File: src/rtl/correlator_defs.sv
// Shared command-path constants and types for the correlator host link.
package correlator_defs;

    localparam logic [7:0]  SYNC_BYTE       = 8'hA5;
    localparam logic [7:0]  OP_SET_INTEG    = 8'h01;
    localparam logic [7:0]  OP_SET_DELAY    = 8'h02;
    localparam logic [7:0]  OP_START        = 8'h03;
    localparam logic [7:0]  OP_STOP         = 8'h04;
    localparam logic [15:0] INTEG_LEN_RESET = 16'd1000;
    localparam int          FRAME_LEN       = 5;

    // Byte receiver states
    //  state    | meaning
    //  RX_IDLE  | line idle, waiting for a high-to-low transition
    //  RX_START | timing to the middle of the start bit to reject glitches
    //  RX_DATA  | sampling 8 data bits, LSB first, one bit period apart
    //  RX_STOP  | sampling the stop bit; high = good byte, low = framing error
    typedef enum logic [1:0] {
        RX_IDLE,
        RX_START,
        RX_DATA,
        RX_STOP
    } rx_state_t;

    // Frame parser states
    //  state  | meaning
    //  P_SYNC | hunting for SYNC_BYTE; anything else is dropped silently
    //  P_BODY | collecting OP, D1, D0 and CHK (byte index 1..FRAME_LEN-1)
    typedef enum logic {
        P_SYNC,
        P_BODY
    } parse_state_t;

    // Frame check byte: XOR of the three payload bytes.
    function automatic logic [7:0] frame_chk(input logic [7:0] op,
                                             input logic [7:0] d1,
                                             input logic [7:0] d0);
        return op ^ d1 ^ d0;
    endfunction

endpackage

File: src/rtl/uart_rx_byte.sv
// 8N1 UART byte receiver: 2-flop synchroniser, mid-bit sampling, byte FSM.
// Reusable by any host-side receiver; it knows nothing about command frames.
module uart_rx_byte
    import correlator_defs::*;
#(
    parameter int CLKS_PER_BIT = 217
) (
    input  logic       clki,
    input  logic       rst_n,
    input  logic       rx_i,
    output logic       byte_valid_o,
    output logic [7:0] byte_data_o,
    output logic       frame_err_o
);

    localparam int CNT_W = (CLKS_PER_BIT > 2) ? $clog2(CLKS_PER_BIT) : 1;
    localparam logic [CNT_W-1:0] HALF_LOAD = CNT_W'(CLKS_PER_BIT / 2 - 1);
    localparam logic [CNT_W-1:0] FULL_LOAD = CNT_W'(CLKS_PER_BIT - 1);

    logic             rx_meta_q;
    logic             rx_sync_q;
    logic             rx_prev_q;
    rx_state_t        state_q;
    logic [CNT_W-1:0] cnt_q;
    logic [2:0]       bit_idx_q;
    logic [7:0]       shift_q;
    logic             byte_valid_q;
    logic [7:0]       byte_data_q;
    logic             frame_err_q;

    // Bring the asynchronous line into the clki domain; idle level is high.
    always_ff @(posedge clki or negedge rst_n) begin
        if (!rst_n) begin
            rx_meta_q <= 1'b1;
            rx_sync_q <= 1'b1;
        end else begin
            rx_meta_q <= rx_i;
            rx_sync_q <= rx_meta_q;
        end
    end

    // Byte FSM with down-counter bit timing. A new start is only armed by a
    // falling edge, so after a low stop bit the line must return high first.
    always_ff @(posedge clki or negedge rst_n) begin
        if (!rst_n) begin
            state_q      <= RX_IDLE;
            cnt_q        <= '0;
            bit_idx_q    <= 3'd0;
            shift_q      <= 8'h00;
            rx_prev_q    <= 1'b1;
            byte_valid_q <= 1'b0;
            byte_data_q  <= 8'h00;
            frame_err_q  <= 1'b0;
        end else begin
            rx_prev_q    <= rx_sync_q;
            byte_valid_q <= 1'b0;
            frame_err_q  <= 1'b0;
            case (state_q)
                RX_IDLE: begin
                    if (rx_prev_q && !rx_sync_q) begin
                        state_q <= RX_START;
                        cnt_q   <= HALF_LOAD;
                    end
                end
                RX_START: begin
                    if (cnt_q == '0) begin
                        if (rx_sync_q) begin
                            state_q <= RX_IDLE;
                        end else begin
                            state_q   <= RX_DATA;
                            cnt_q     <= FULL_LOAD;
                            bit_idx_q <= 3'd0;
                        end
                    end else begin
                        cnt_q <= cnt_q - 1'b1;
                    end
                end
                RX_DATA: begin
                    if (cnt_q == '0) begin
                        shift_q <= {rx_sync_q, shift_q[7:1]};
                        cnt_q   <= FULL_LOAD;
                        if (bit_idx_q == 3'd7) begin
                            state_q <= RX_STOP;
                        end else begin
                            bit_idx_q <= bit_idx_q + 3'd1;
                        end
                    end else begin
                        cnt_q <= cnt_q - 1'b1;
                    end
                end
                RX_STOP: begin
                    if (cnt_q == '0) begin
                        if (rx_sync_q) begin
                            byte_valid_q <= 1'b1;
                            byte_data_q  <= shift_q;
                        end else begin
                            frame_err_q <= 1'b1;
                        end
                        state_q <= RX_IDLE;
                    end else begin
                        cnt_q <= cnt_q - 1'b1;
                    end
                end
                default: state_q <= RX_IDLE;
            endcase
        end
    end

    assign byte_valid_o = byte_valid_q;
    assign byte_data_o  = byte_data_q;
    assign frame_err_o  = frame_err_q;

endmodule

File: src/rtl/uart_cmd_rx.sv
// Receive end of the correlator host UART link: frame parser, inter-byte
// timeout and the correlator control registers it drives.
module uart_cmd_rx
    import correlator_defs::*;
#(
    parameter int CLK_FREQUENCY = 50000000,
    parameter int BAUD_RATE     = 230400,
    parameter int NUM_INPUTS    = 14,
    parameter int MAX_DELAY     = 1,
    parameter int TIMEOUT_BITS  = 20
) (
    input  logic        clki,
    input  logic        rst_n,
    input  logic        RX,
    output logic [15:0] integ_len,
    output logic        run,
    output logic        delay_wr,
    output logic [3:0]  delay_idx,
    output logic [7:0]  delay_val,
    output logic        cmd_ok,
    output logic        cmd_err
);

    localparam int CLKS_PER_BIT = CLK_FREQUENCY / BAUD_RATE;
    localparam int TO_CYCLES    = TIMEOUT_BITS * CLKS_PER_BIT;
    localparam int TO_W         = (TO_CYCLES > 2) ? $clog2(TO_CYCLES) : 1;
    localparam logic [TO_W-1:0] TO_LOAD  = TO_W'(TO_CYCLES - 1);
    localparam logic [2:0]      LAST_IDX = 3'(FRAME_LEN - 1);
    localparam logic [7:0]      NUM_IN_B = 8'(NUM_INPUTS);
    localparam logic [7:0]      MAX_DL_B = 8'(MAX_DELAY);

    logic       byte_valid;
    logic [7:0] byte_data;
    logic       frame_err;

    uart_rx_byte #(
        .CLKS_PER_BIT (CLKS_PER_BIT)
    ) u_rx_byte (
        .clki         (clki),
        .rst_n        (rst_n),
        .rx_i         (RX),
        .byte_valid_o (byte_valid),
        .byte_data_o  (byte_data),
        .frame_err_o  (frame_err)
    );

    parse_state_t    pstate_q;
    logic [2:0]      byte_cnt_q;
    logic [7:0]      op_q;
    logic [7:0]      d1_q;
    logic [7:0]      d0_q;
    logic [TO_W-1:0] to_cnt_q;
    logic            timeout_hit;
    logic [15:0]     integ_len_q;
    logic            run_q;
    logic            delay_wr_q;
    logic [3:0]      delay_idx_q;
    logic [7:0]      delay_val_q;
    logic            cmd_ok_q;
    logic            cmd_err_q;

    // Inter-byte idle timer: reloads on every byte and while hunting for sync.
    always_ff @(posedge clki or negedge rst_n) begin
        if (!rst_n) begin
            to_cnt_q <= TO_LOAD;
        end else if (byte_valid || (pstate_q == P_SYNC)) begin
            to_cnt_q <= TO_LOAD;
        end else if (to_cnt_q != '0) begin
            to_cnt_q <= to_cnt_q - 1'b1;
        end
    end

    assign timeout_hit = (pstate_q != P_SYNC) && (to_cnt_q == '0);

    // Frame parser and control registers; a frame only takes effect once its
    // check byte is good, so rejected frames leave every register untouched.
    always_ff @(posedge clki or negedge rst_n) begin
        if (!rst_n) begin
            pstate_q    <= P_SYNC;
            byte_cnt_q  <= 3'd0;
            op_q        <= 8'h00;
            d1_q        <= 8'h00;
            d0_q        <= 8'h00;
            integ_len_q <= INTEG_LEN_RESET;
            run_q       <= 1'b0;
            delay_wr_q  <= 1'b0;
            delay_idx_q <= 4'd0;
            delay_val_q <= 8'h00;
            cmd_ok_q    <= 1'b0;
            cmd_err_q   <= 1'b0;
        end else begin
            delay_wr_q <= 1'b0;
            cmd_ok_q   <= 1'b0;
            cmd_err_q  <= 1'b0;
            if (frame_err) begin
                cmd_err_q <= 1'b1;
                pstate_q  <= P_SYNC;
            end else if (byte_valid) begin
                if (pstate_q == P_SYNC) begin
                    if (byte_data == SYNC_BYTE) begin
                        pstate_q   <= P_BODY;
                        byte_cnt_q <= 3'd1;
                    end
                end else begin
                    case (byte_cnt_q)
                        3'd1:    op_q <= byte_data;
                        3'd2:    d1_q <= byte_data;
                        3'd3:    d0_q <= byte_data;
                        default: ;
                    endcase
                    if (byte_cnt_q == LAST_IDX) begin
                        pstate_q <= P_SYNC;
                        if (byte_data != frame_chk(op_q, d1_q, d0_q)) begin
                            cmd_err_q <= 1'b1;
                        end else begin
                            case (op_q)
                                OP_SET_INTEG: begin
                                    if ({d1_q, d0_q} == 16'd0) begin
                                        cmd_err_q <= 1'b1;
                                    end else begin
                                        integ_len_q <= {d1_q, d0_q};
                                        cmd_ok_q    <= 1'b1;
                                    end
                                end
                                OP_SET_DELAY: begin
                                    if ((d1_q < NUM_IN_B) && (d0_q <= MAX_DL_B)) begin
                                        delay_idx_q <= d1_q[3:0];
                                        delay_val_q <= d0_q;
                                        delay_wr_q  <= 1'b1;
                                        cmd_ok_q    <= 1'b1;
                                    end else begin
                                        cmd_err_q <= 1'b1;
                                    end
                                end
                                OP_START: begin
                                    run_q    <= 1'b1;
                                    cmd_ok_q <= 1'b1;
                                end
                                OP_STOP: begin
                                    run_q    <= 1'b0;
                                    cmd_ok_q <= 1'b1;
                                end
                                default: cmd_err_q <= 1'b1;
                            endcase
                        end
                    end else begin
                        byte_cnt_q <= byte_cnt_q + 3'd1;
                    end
                end
            end else if (timeout_hit) begin
                pstate_q <= P_SYNC;
            end
        end
    end

    assign integ_len = integ_len_q;
    assign run       = run_q;
    assign delay_wr  = delay_wr_q;
    assign delay_idx = delay_idx_q;
    assign delay_val = delay_val_q;
    assign cmd_ok    = cmd_ok_q;
    assign cmd_err   = cmd_err_q;

endmodule

File: config.mk
export PLATFORM = asap7
export DESIGN_NAME = uart_cmd_rx
export DESIGN_NICKNAME = d
export VERILOG_FILES = /design/src/rtl/correlator_defs.sv /design/src/rtl/uart_rx_byte.sv /design/src/rtl/uart_cmd_rx.sv
export SDC_FILE = /design/constraint.sdc
export NUM_CORES = 1
export LEC_CHECK = 0
export BUFFER_PORTS_ARGS = -buffer_cell BUFx4_ASAP7_75t_R
export CORE_UTILIZATION = 55
export CORNER = BC
export DETAILED_ROUTE_END_ITERATION = 6
export MAX_ROUTING_LAYER = M5
export PLACE_DENSITY = 0.74
export SLEW_MARGIN = 0
export SYNTH_ARGS = -nofsm -noshare
export SYNTH_HDL_FRONTEND = slang
export SYNTH_SLANG_ARGS = --single-unit
File: constraint.sdc
# times in ps, capacitances in fF
create_clock -name clki -period 205 [get_ports clki]
set_input_delay 30.75 -clock clki [delete_from_list [all_inputs] [get_ports clki]]
set_output_delay 30.75 -clock clki [all_outputs]
set_load 2 [all_outputs]
==> Word level (Yosys, flattened, before mapping) <==
Index checks and enable logic that the tools add are counted.
{ "classes": {"eq_ne": 24, "bitwise": 6, "n_addsub": 4, "n_reduce_logical": 28, "n_mux": 58, "order_cmp": 2} }
{ "ops": {"columns": ["operator", "n"], "rows": [
  ["$mux 8", 5],
  ["$mux 1", 32],
  ["$pmux 8 s4", 1],
  ["$mux 13", 2],
  ["$mux 3", 7],
  ["$eq 8x2->1 const B", 2],
  ["$logic_not 16->1", 1],
  ["$reduce_and 4->1", 4],
  ["$xor 8x8->8", 2],
  ["$reduce_and 7->1", 2],
  ["$logic_not 13->1", 1],
  ["$reduce_bool 13->1", 1],
  ["$sub 13x1->13 const B", 1],
  ["$mux 2", 6],
  ["$ne 2x1->1 const B", 5],
  ["$reduce_and 5->1", 2],
  ["$eq 8x1->1 const B", 1],
  ["$eq 8x3->1 const B", 1],
  ["$eq 8x8->1 const B", 1],
  ["$le 8x1->1 const B", 1],
  ["$logic_not 8->1", 1],
  ["$lt 8x4->1 const B", 1],
  ["$ne 2x2->1 const B", 4],
  ["$ne 8x8->1", 1],
  ["23 further kinds", 37]
]} }
{ "totals": {"elab_cells": 145, "out_inout_bits": 32, "reg_bits": 107} }

==> Logic depth before layout (Yosys ltp) <==
Gate-level depths: netlist of run 1.
{ "logic_depth": {"ltp_word": 9, "mapped_depth": 8} }

==> Modules after synthesis <==
Synthesis of run 1 repeated with hierarchy kept, for this count alone.
{ "unflattened": {"hier_cells": 547, "area_unflattened_um2": 82.975} }
{ "by_module_without_submodules": {"columns": ["module", "instances", "area_per_inst_um2", "cells_per_inst", "seq_area_each_um2"], "rows": [
  ["uart_cmd_rx", 1, 57.708, 381, 27.673],
  ["uart_rx_byte", 1, 25.267, 166, 12.889]
]} }

==> Least setup slack after synthesis of run 1 <==
No wires, ideal clock.
{ "synth_timing": {"path_type": "register -> register", "start": "register u_rx_byte.byte_data_q[6], in the netlist u_rx_byte.byte_data_o[6]", "end": "register run_q, in the netlist run", "arrival_ps": 203.4, "stages_incl_launch_ff": 8, "synth_period_minus_slack_ps": 218.8, "setup_time_ps": 15.4, "path_slack_ps": -13.8, "path_cell_list": "DFFASRHQNx1 XOR2x2 XNOR2x2 OR4x1 BUFx3 BUFx6f OR4x1 AOI22x1"} }
{ "synth_between": {"elab_chain_len": 3} }
{ "synth_rtl": {"columns": ["item", "line_no", "rtl"], "rows": [
  ["start: declaration", "uart_rx_byte.sv:28", "logic [7:0] byte_data_q;"],
  ["start signal: assignment", "uart_rx_byte.sv:95", "byte_data_q <= shift_q;"],
  ["$ne 8x8->1", "uart_cmd_rx.sv:113", "if (byte_data != frame_chk(op_q, d1_q, d0_q)) begin"],
  ["$not 1->1 (no line)", null, null],
  ["$reduce_and 6->1 (no line)", null, null],
  ["end signal: assignment", "uart_cmd_rx.sv:85", "run_q <= 1'b0;"],
  ["end signal: assignment", "uart_cmd_rx.sv:136", "run_q <= 1'b1;"],
  ["end signal: assignment", "uart_cmd_rx.sv:140", "run_q <= 1'b0;"],
  ["end: declaration", "uart_cmd_rx.sv:55", "logic run_q;"]
]} }
No other way between the ends.
A chain may end at the register's enable or synchronous reset.

==> Final worst setup path of run 1 <==
{ "layout_timing": {"start": "register d0_q[6]", "end": "register integ_len_q[3], in the netlist integ_len[3]"} }
{ "layout_between": {"elab_chain_len": 4, "elab_cells_between_ends": 6, "cone_classes": "1 x eq/ne; 3 x bitwise; 2 x reduce/logical"} }
{ "layout_rtl": {"columns": ["item", "line_no", "rtl"], "rows": [
  ["start: declaration", "uart_cmd_rx.sv:51", "logic [7:0] d0_q;"],
  ["start signal: assignment", "uart_cmd_rx.sv:108", "3'd3: d0_q <= byte_data;"],
  ["$xor 8x8->8", "correlator_defs.sv:38", "return op ^ d1 ^ d0;"],
  ["$ne 8x8->1", "uart_cmd_rx.sv:113", null],
  ["$not 1->1 (no line)", null, null],
  ["$reduce_and 7->1 (no line) (*)", null, null],
  ["end signal: assignment", "uart_cmd_rx.sv:121", "integ_len_q <= {d1_q, d0_q};"],
  ["end: declaration", "uart_cmd_rx.sv:54", "logic [15:0] integ_len_q;"]
]} }
Every way passes the cells marked *; elsewhere a longest branch is shown, timed or not.

==> impl_results.md, run 1 <==
- Final Hold Fails: 0
- Root Driver: BUFx4
- Peak supply drop: 5720 uV
- Power density cells: 11940 nW/um2
- CTS tree: built
- Final HPWL DP: 1.146 mm
- Status: finished with violations
- Via count: 5636
- Post-synth top area share: 0.4960
- H-tree Lvls: 3
- M3 WL: 818 um
- Post-synth ARST share: 1.000
- Mapped Cells: 542
- Top_reg_cell synth: DFFASRHQNx1
- Initial core utilization: 0.5666
- Number of synthesized register bits: 107
- Crit path time final: 216.4 ps
- Critical path arrival: 267 ps
- Vias in the first global route: 5243
- Row Count: 44
- Die width: 14.19 um
- Critical path peak fanout: 6
- RSZ-0062 raised after global routing: true
- Largest family of logic cells by synthesized area: simple AND/OR/NAND/NOR gates
- Clock power frac: 0.370
- Worst Tran Pin Value: 97.55 ps
- Core Footprint: 144.3 um2
- DRT iter0 DRCs: 127
- Logic pwr share: 0.185
- Final slew viol count: 0
- Critical path's slowest cell: DFFASRHQNx1
- Share of cells above drive strength 1: 0.3404
- Synth area leader: DFFASRHQNx1
- Final worst-path cycle share: 1.056
- Mapped Area: 81.78 um2
- Leak: 0.05902 uW
- Crit. End Element: flip-flop
- Fin Hold WS: 2.170 ps
- Count of nets after finishing: 756
- Post-synthesis compound-gate area fraction: 0.1441
- I/O Pins: 35
- Simple-Gate Fraction of Synth Area: 0.2205
- XOR/XNOR Fraction of Synth Area: 0.06008
- Vias/cell: 6.662
- Fillcell total: 712
- Net Sw Frac: 0.3783
- WL/cell: 1.851 um
- Final worst setup slack: -11.38 ps
- Setup Viol. Count Final: 32
- DRC viols: 0
- Min-Delay Path Class: input port to async pin
- CTS max path bufs: 2
- Synth-to-layout area growth: 23.71%
- First-pass GRT wire length: 2.523 mm
- P_sw: 456.8 uW
- Adder-cell area share of the yosys netlist: 0.001605
- Violated checks: negative setup slack
- Gr usage total: 0.1293
- Final Util: 0.7009
- Max Cap Viol: 0
- Port Buffer Count: 34
- Clock skew: 5.106 ps
- Clock transition at path regs: 25 ps
- Post-synthesis sequential area ratio: 0.4960
- GRT Residual Overflow: 0
- Sequential share of power: 0.444
- Largest net degree at the start of global routing: 39
- Die span in y: 14.19 um
- Worst setup path class: flip-flop to flip-flop
- Commonest cells after routing, fill and taps aside: DFFASRHQNx1, TIEHIx1, INVx1
- Fmax: 4622 MHz
- Clock latency on the worst-skew pair: 52 ps
- WP data required: 255 ps
- Critical path, cell by cell: XOR2x2, XNOR2x2, OR4x1, BUFx6f, BUFx6f, OR4x1, OA21x2
- Avg Inst Size Synth: 0.1509 um2
- Ranking of synthesized cells by area: DFFASRHQNx1, OA21x2, NAND2x1, INVx1, OR4x1
- CTS Sinks: 107
- TritonRoute pass-1 iters: 4
- WL final: 1.566 mm
- Antenna fix cells: 0
- Die area: 201.4 um2
- CP startpoint kind: flip-flop
- DR WL M4: 133 um
- Internal power: 750.6 uW
- Ys Warns: 1
- Post-Route Setup TNS: -246.4 ps
- M2 WL: 592 um
- CP max stage delay: 48 ps
- Number of distinct library cells after synthesis: 36
- CTS buffer count: 9
- Antenna-violating nets left: 0
- Gpl congestion: 0.5959
- Worst slew margin: 0.6951
[flip-flops by register name, indices dropped and copies added (netlist names), 2 cells and up]
name and count:
u_rx_byte.state_q 2, delay_val 8, u_rx_byte.byte_data_o 8, op_q 8
u_rx_byte.cnt_q 8, d0_q 8, to_cnt_q 13, delay_idx 4
u_rx_byte.bit_idx_q 3, d1_q 8, integ_len 16, byte_cnt_q 3
u_rx_byte.shift_q 8
[repair_timing]
item / in CTS / in global routing
setup buffers: 5 / 2
gates cloned: 3 / 2
resized for setup: 7 / 1
pin swaps: 17 / 14
setup endpoints to repair: 29 / 32
hold endpoints to repair: 25 / 0
hold buffers: 3 / 0
[per-stage QoR]
stage | std cells | instance area (um2) | worst slack, ps | total power [uW]
2_1_floorplan | 648 | 86.98 | -8.786 | 714.8
3_3_place_gp | 815 | 96.67 | -9.934 | 770.1
3_5_place_dp | 815 | 96.67 | -11.28 | 774.2
4_1_cts | 842 | 100.8 | -7.044 | 1210
5_1_grt | 846 | 101.2 | -12.90 | 1246
6_report | 846 | 101.2 | -11.38 | 1208
[power by group through the flow]
stage	registers, uW	clock network [uW]	logic (uW)
finish	536	447	224
global route	539	472	235
CTS	537	450	223
detailed placement	553	0	221
global placement	552	0	218
floorplan	563	0	152
[critical path: cells and delay by family (launching register included)]
family	cells	cell delay (ps)
compound gates	1	14
xor+xnor	2	53
buf+inv	2	37
flops	1	48
simple gates	2	58
[cell type report]
cell class	instances	area (um2)	area share
Tie cell	107	4.680	0.04626
Inverter	82	3.587	0.03545
Clock inverter	7	1.604	0.01585
Sequential cell	107	40.56	0.4009
Multi-Input combinational cell	326	35.65	0.3524
Clock buffer	9	0.9185	0.009079
Timing Repair Buffer	120	11.61	0.1147
Tap cell	88	2.566	0.02536
[metal layers]
layer	global-route usage	part of all wire	vias to the layer above
M5	0.01757	0.014	0
M2	0.2386	0.38	3189
M4	0.02366	0.085	30
M6	-	0	0
M3	0.2050	0.52	318
M7	-	0	-
M1	-	-	2099
[final timing paths]
path | cells past startpoint | end | startpoint | slack (ps)
setup / recovery | 7 | integ_len[3]$_DFFE_PN1P_ | d0_q[6]$_DFFE_PN0P_ | -11
hold / removal | 2 | cmd_ok$_DFF_PN0_ | rst_n | 2
setup reg to reg | 7 | integ_len[3]$_DFFE_PN1P_ | d0_q[6]$_DFFE_PN0P_ | -11
hold reg to reg | 1 | u_rx_byte.rx_sync_q$_DFF_PN1_ | u_rx_byte.rx_meta_q$_DFF_PN1_ | 32
max in group asynchronous | 3 | d0_q[5]$_DFFE_PN0P_ | rst_n | 141
min in group clki | 3 | u_rx_byte.rx_meta_q$_DFF_PN1_ | RX | 3
[synthesized netlist by cell type, types with 5 or more instances]
master       instances
XNOR2x1              7
AND4x1              12
OR3x1               13
AND5x1              10
OA21x2              59
AND3x1              18
AO21x1               9
OAI21x1              5
AND2x2              24
OR4x1               26
BUFx3                6
XNOR2x2             13
BUFx2               13
NAND2x1             44
OR2x2                6
XOR2x2              10
BUFx6f               6
AOI21x1             21
DFFASRHQNx1        107
INVx1               82
NOR2x1              22
[logic make-up (layout without fill, tap and decap cells)]
family                     after synthesis  in the layout
AOI/OAI and AO/OA                      107            107
DFF                                    107            107
xor gates and xnor gates                30             30
buffers and inverters                  109            218
and+or+nand+nor                        187            188
adders and majority gates                1              1
other                                    1            107
No activity file was read; power rests on OpenSTA's default activity.
==> run 2: changes to the inputs <==
- SETUP_SLACK_MARGIN: not set -> 5.0
==> impl_results.md, run 2 (synthesis gave the netlist of run 1 again) <==
- Status: finished with violations
- Violated checks: negative setup slack
- P_sw: 465.8 uW (+2.0%)
- Critical path arrival: 251 ps (-16 ps)
- Sequential share of power: 0.434 (-0.010)
- Cell family with most CP delay: simple AND/OR/NAND/NOR gates
- CP most frequent cell: OR4x1
- Logic pwr share: 0.193 (+0.008)
- CTS Sinks: 107 (unchanged)
- Min-Delay Path Class: input port to async pin
- Clock latency on the worst-skew pair: 53 ps (about the same)
- Vias/cell: 6.590 (-1.1%)
- Largest net degree at the start of global routing: 22 (-44%)
- Fmax: 4680 MHz (+1.3%)
- Gpl congestion: 0.6001 (+0.70%)
- Final Hold Fails: 0 (unchanged)
- Clock transition at path regs: 27 ps (+2 ps)
- GRT Residual Overflow: 0 (unchanged)
- TritonRoute pass-1 iters: 4 (unchanged)
- Peak supply drop: 4692 uV (-18%)
- Worst slew margin: 0.8027 (+0.1075)
- Leak: 0.05961 uW (+1.0%)
- Worst setup path class: flip-flop to flip-flop
- Port Buffer Count: 34 (unchanged)
- WL/cell: 1.799 um (-2.8%)
- Row Count: 44 (unchanged)
- Root Driver: BUFx4
- H-tree Lvls: 3 (unchanged)
- Final Util: 0.7029 (+0.002020)
- Via count: 5595 (-0.73%)
- I/O Pins: 35 (unchanged)
- Die width: 14.19 um (unchanged)
- CTS tree: built
- Antenna fix cells: 0 (unchanged)
- Internal power: 764.3 uW (+1.8%)
- First-pass GRT wire length: 2.510 mm (-0.52%)
- WP data required: 242 ps (-13 ps)
- Power density cells: 12120 nW/um2 (+1.6%)
- Net Sw Frac: 0.3786 (about the same)
- Core Footprint: 144.3 um2 (unchanged)
- Final worst setup slack: -8.696 ps (+2.684 ps)
- Commonest cells after routing, fill and taps aside: DFFASRHQNx1, TIEHIx1, INVx1
- CP startpoint kind: flip-flop
- Initial core utilization: 0.5666 (unchanged)
- Crit. End Element: flip-flop
- Die area: 201.4 um2 (unchanged)
- Post-Layout Cell Count: 849 (+0.35%)
- Worst Tran Pin Value: 63.14 ps (-34.41 ps)
- Share of cells above drive strength 1: 0.3456 (+0.005229)
- Clock power frac: 0.373 (+0.003)
- Gr usage total: 0.1281 (-0.001189)
- DRC viols: 0 (unchanged)
- Max Cap Viol: 0 (unchanged)
- CP max stage delay: 49 ps (about the same)
- Critical path's slowest cell: DFFASRHQNx1
- Synth-to-layout area growth: 24.07%
- Max reg flops: 16 (unchanged)
- Setup Viol. Count Final: 32 (unchanged)
- Die span in y: 14.19 um (unchanged)
- Count of nets after finishing: 759 (+0.40%)
- Clock skew: 5.205 ps (+0.09925 ps)
- Final worst-path cycle share: 1.042 (-0.01309)
- Vias in the first global route: 5214 (-0.55%)
- CTS max path bufs: 2 (unchanged)
- Placed cells: 806 (-1.1%)
- CTS buffer count: 9 (unchanged)
- Final HPWL DP: 1.123 mm (-2.0%)
- WL final: 1.527 mm (-2.5%)
- Antenna-violating nets left: 0 (unchanged)
- Crit path time final: 213.7 ps (-2.684 ps)
- Worst Path Buf+Inv: 1 (-1)
- Critical path, cell by cell: XOR2x2, XNOR2x2, OR4x1, BUFx10, OR4x1, AOI22x1
- DRT iter0 DRCs: 126 (-0.79%)
- Critical path peak fanout: 7 (+1)
- Final slew viol count: 0 (unchanged)
- RSZ-0062 raised after global routing: true
==> run 2: cell count changes in the layout (fill, tap and decap cells not counted), sizes merged <==
| cell | previous run | this run |
|---|---|---|
| INV | 85 | 86 |
| BUF | 129 | 132 |
| CKINVDC | 4 | 3 |
==> run 2: worst register-to-register path, delay by kind of cell, from the launching register on <==
kind                      cells  stage delay, ps
AOI/OAI and AO/OA             1              11
xor gates and xnor gates      2              53
buffers and inverters         1              25
DFF                           1              49
and+or+nand+nor               2              60
==> run 2: power by group through the flow <==
| stage | clock [uW] | combinational [uW] | sequential (uW) |
|---|---|---|---|
| finish | 459 | 237 | 534 |
| global placement | 0 | 218 | 551 |
| floorplan | 0 | 152 | 563 |
| detailed placement | 0 | 222 | 551 |
| global route | 485 | 249 | 536 |
| CTS | 465 | 224 | 536 |
==> run 2: metal layers <==
layer	wire, um	track usage	part of all wire
M3	763	0.1974	0.50
M5	29	0.02133	0.019
M7	0	-	0
M2	559	0.2359	0.37
M4	175	0.02747	0.11
M6	0	-	0
==> run 2: worst paths after layout <==
path / start / endpoint / slack (ps) / depth (start not counted)
min in group clki: RX / u_rx_byte.rx_meta_q$_DFF_PN1_ / 15 / 4
max reg2reg: d1_q[1]$_DFFE_PN0P_ / run$_DFFE_PN0P_ / -9 / 6
min reg2reg: u_rx_byte.rx_meta_q$_DFF_PN1_ / u_rx_byte.rx_sync_q$_DFF_PN1_ / 31 / 1
min: rst_n / to_cnt_q[6]$_DFFE_PN1P_ / 5 / 3
max: d1_q[1]$_DFFE_PN0P_ / run$_DFFE_PN0P_ / -9 / 6
max in group asynchronous: rst_n / u_rx_byte.shift_q[7]$_DFFE_PN0P_ / 133 / 5
==> run 2: metrics by stage <==
step	setup WS, ps	hold WS (ps)	instance area [um2]	setup TNS [ps]	total power [uW]
2_1_floorplan	-8.786	4.958	87.06	-143.4	714.8
3_3_place_gp	-9.322	30.94	96.07	-175.9	769.8
3_5_place_dp	-11.42	31.07	96.07	-229.7	773.1
4_1_cts	-5.889	1.777	101.0	-139.9	1225
5_1_grt	-13.49	3.278	101.5	-352.1	1269
6_report	-8.696	4.772	101.5	-204.5	1230
==> run 2: layout make-up <==
class | count | area (um2)
Timing Repair Buffer | 123 | 12.07
Sequential cell | 107 | 40.56
Tie cell | 107 | 4.680
Inverter | 82 | 3.587
Fill cell | 714 | 42.88
Tap cell | 88 | 2.566
Clock inverter | 7 | 1.473
Clock buffer | 9 | 0.9185
Multi-Input combinational cell | 326 | 35.60
==> run 2: timing repair <==
item | 4_1_cts | 5_1_grt
pin swaps | 11 | 8
resized for setup | 11 | 0
cloned | 5 | 0
hold endpoints to repair | 25 | 1
setup buffers | 12 | 4
endpoints found under the setup margin | 31 | 36
hold buffers | 5 | 1
==> run 3: changes to the inputs <==
- CORE_ASPECT_RATIO: not set -> 0.7
==> impl_results.md, run 3 (synthesis gave the netlist of run 1 again) <==
- CP max stage delay: 54 ps (+5 ps)
- Max reg flops: 16 (unchanged)
- R2r startpoint: d0_q[2]$_DFFE_PN0P_
- Worst setup path class: flip-flop to flip-flop
- First-pass GRT wire length: 2.591 mm (+3.2%)
- Commonest cells after routing, fill and taps aside: DFFASRHQNx1, TIEHIx1, INVx1
- Area after DPL: 95.81 um2 (-0.27%)
- Fmax: 4575 MHz (-2.2%)
- Count of nets after finishing: 754 (-0.66%)
- Worst slew margin: 0.5699 (-0.2327)
- Critical path arrival: 266 ps (+15 ps)
- Crit path time final: 218.6 ps (+4.904 ps)
- Crit. End Element: flip-flop
- Violated checks: negative setup slack
- Die area: 202.2 um2 (+0.39%)
- Share of cells above drive strength 1: 0.3466 (+0.0009629)
- Area of the multi-input gates: 35.79 um2 (+0.53%)
- Critical path, cell by cell: XNOR2x2, XNOR2x1, OR4x1, BUFx6f, BUFx6f, OR4x1, OA21x2
- Gr usage total: 0.1287 (+0.0005519)
- CTS buffer count: 9 (unchanged)
- Post-Layout Cell Count: 830 (-2.2%)
- Placed cells: 795 (-1.4%)
- Critical path peak fanout: 8 (+1)
- CTS max path bufs: 2 (unchanged)
- Final Instance Area: 100.4 um2 (-1.0%)
- Worst Tran Pin Value: 137.6 ps (+74.48 ps)
- DR WL M4: 231 um (+32%)
- Die width: 16.57 um (+17%)
- Die span in y: 12.20 um (-14%)
- Final worst-path cycle share: 1.066 (+0.02392)
- WL/cell: 1.934 um (+7.5%)
- Fillcell total: 750 (+5.0%)
- Synth-to-layout area growth: 22.80%
- Gpl congestion: 0.6586 (+9.7%)
- WP data required: 252 ps (+10 ps)
- M2 WL: 621 um (+11%)
- Final HPWL DP: 1.162 mm (+3.5%)
- CTS tree: built
- Initial core utilization: 0.5635 (-0.003018)
- Clock skew: 6.781 ps (+1.576 ps)
- Peak supply drop: 5954 uV (+27%)
- Min-Delay Path Class: input port to async pin
- Antenna fix cells: 0 (unchanged)
- Via count: 5703 (+1.9%)
- CTS Sinks: 107 (unchanged)
- Port Buffer Count: 34 (unchanged)
- Max Cap Viol: 0 (unchanged)
- Clock transition at path regs: 28 ps (about the same)
- H-tree Lvls: 3 (unchanged)
- I/O Pins: 35 (unchanged)
- Setup Viol. Count Final: 32 (unchanged)
- Row Count: 37 (-16%)
- DRC viols: 0 (unchanged)
- RSZ-0062 raised after global routing: true
- Clock latency on the worst-skew pair: 53 ps (about the same)
- TritonRoute pass-1 iters: 4 (unchanged)
- Status: finished with violations
- Leak: 0.05962 uW (about the same)
- Register Area: 40.56 um2 (unchanged)
- Final worst setup slack: -13.60 ps (-4.904 ps)
- WL final: 1.605 mm (+5.1%)
- Core Footprint: 145.1 um2 (+0.54%)
- R2R setup slack: -14 ps (-5 ps)
- Final Hold Fails: 0 (unchanged)
- CP startpoint kind: flip-flop
- Vias in the first global route: 5127 (-1.7%)
- Critical path's slowest cell: DFFASRHQNx1
- M3 WL: 726 um (-4.8%)
- Reg2reg path depth: 7 (+1)
- DRT iter0 DRCs: 157 (+25%)
- Vias/cell: 6.871 (+4.3%)
- Power density cells: 11840 nW/um2 (-2.3%)
- Reg2reg end: integ_len[8]$_DFFE_PN1P_
- Antenna-violating nets left: 0 (unchanged)
- Final slew viol count: 0 (unchanged)
- Largest net degree at the start of global routing: 52 (+140%)
- Root Driver: BUFx4
- GRT Residual Overflow: 0 (unchanged)
[run 3: final cells by class]
| cell class | count | area share |
|---|---|---|
| flip-flops and latches | 107 | 0.4039 |
| repair buffers | 118 | 0.1176 |
| clock inverters | 7 | 0.009146 |
| tie cells | 107 | 0.04660 |
| well taps | 74 | 0.02149 |
| clock buffers | 9 | 0.009146 |
| inverters | 82 | 0.03571 |
| multi-input cells | 326 | 0.3564 |
[run 3: critical path: cells and delay by family, from the launching register on]
| kind | cells | cell delay [ps] |
|---|---|---|
| buffers and inverters | 2 | 38 |
| xor gates and xnor gates | 2 | 45 |
| DFF | 1 | 54 |
| and+or+nand+nor | 2 | 56 |
| AOI/OAI and AO/OA | 1 | 15 |
[run 3: power breakdown]
| group | internal, uW | switching (uW) | leakage, uW |
|---|---|---|---|
| sequential | 508 | 27.4 | 0.0111 |
| clock | 135 | 290 | 0.00124 |
| combinational | 105 | 124 | 0.0473 |
| total | 748 | 442 | 0.0596 |
[run 3: how the worst max path moves through the flow]
stage          cells after the start                         to                                  from  slack (ps)
2_1_floorplan                      7   delay_idx[0]$_DFFE_PN0P_  u_rx_byte.byte_data_o[1]$_DFFE_PN0P_          -9
3_3_place_gp                       6   integ_len[2]$_DFFE_PN0P_                   op_q[3]$_DFFE_PN0P_          -8
3_5_place_dp                       6   integ_len[2]$_DFFE_PN0P_                   op_q[3]$_DFFE_PN0P_         -12
4_1_cts                            7  integ_len[13]$_DFFE_PN0P_                   op_q[1]$_DFFE_PN0P_          -8
5_1_grt                            8   delay_val[6]$_DFFE_PN0P_                   d1_q[1]$_DFFE_PN0P_         -16
6_report                           7   integ_len[8]$_DFFE_PN1P_                   d0_q[2]$_DFFE_PN0P_         -14
[run 3: metrics by stage]
| step | setup TNS (ps) | worst slack, ps | utilization | power [uW] | hold slack, ps |
|---|---|---|---|---|---|
| global route | -384.2 | -15.94 | 0.6921 | 1230 | 1.338 |
| global placement | -136.8 | -8.138 | 0.6602 | 767.7 | 31.37 |
| CTS | -171.1 | -7.714 | 0.6819 | 1186 | 3.424 |
| finish | -250.2 | -13.60 | 0.6921 | 1189 | 1.969 |
| floorplan | -143.4 | -8.786 | - | 714.8 | 4.958 |
| detailed placement | -242.5 | -12.20 | 0.6602 | 771.2 | 31.43 |
[run 3: what timing repair did]
item / CTS / global route
cloned: 3 / 2
hold endpoints to repair: 13 / 0
gates resized for setup: 10 / 12
endpoints found under the setup margin: 32 / 34
setup buffers: 3 / 8
hold buffers: 3 / 0
pin swaps: 7 / 16
[run 3: per-layer routing]
metal  part of all wire  track usage
M4                 0.14      0.03799
M6                    0            -
M3                 0.45       0.1787
M5                0.016      0.01529
M2                 0.39       0.2560
M7                    0            -
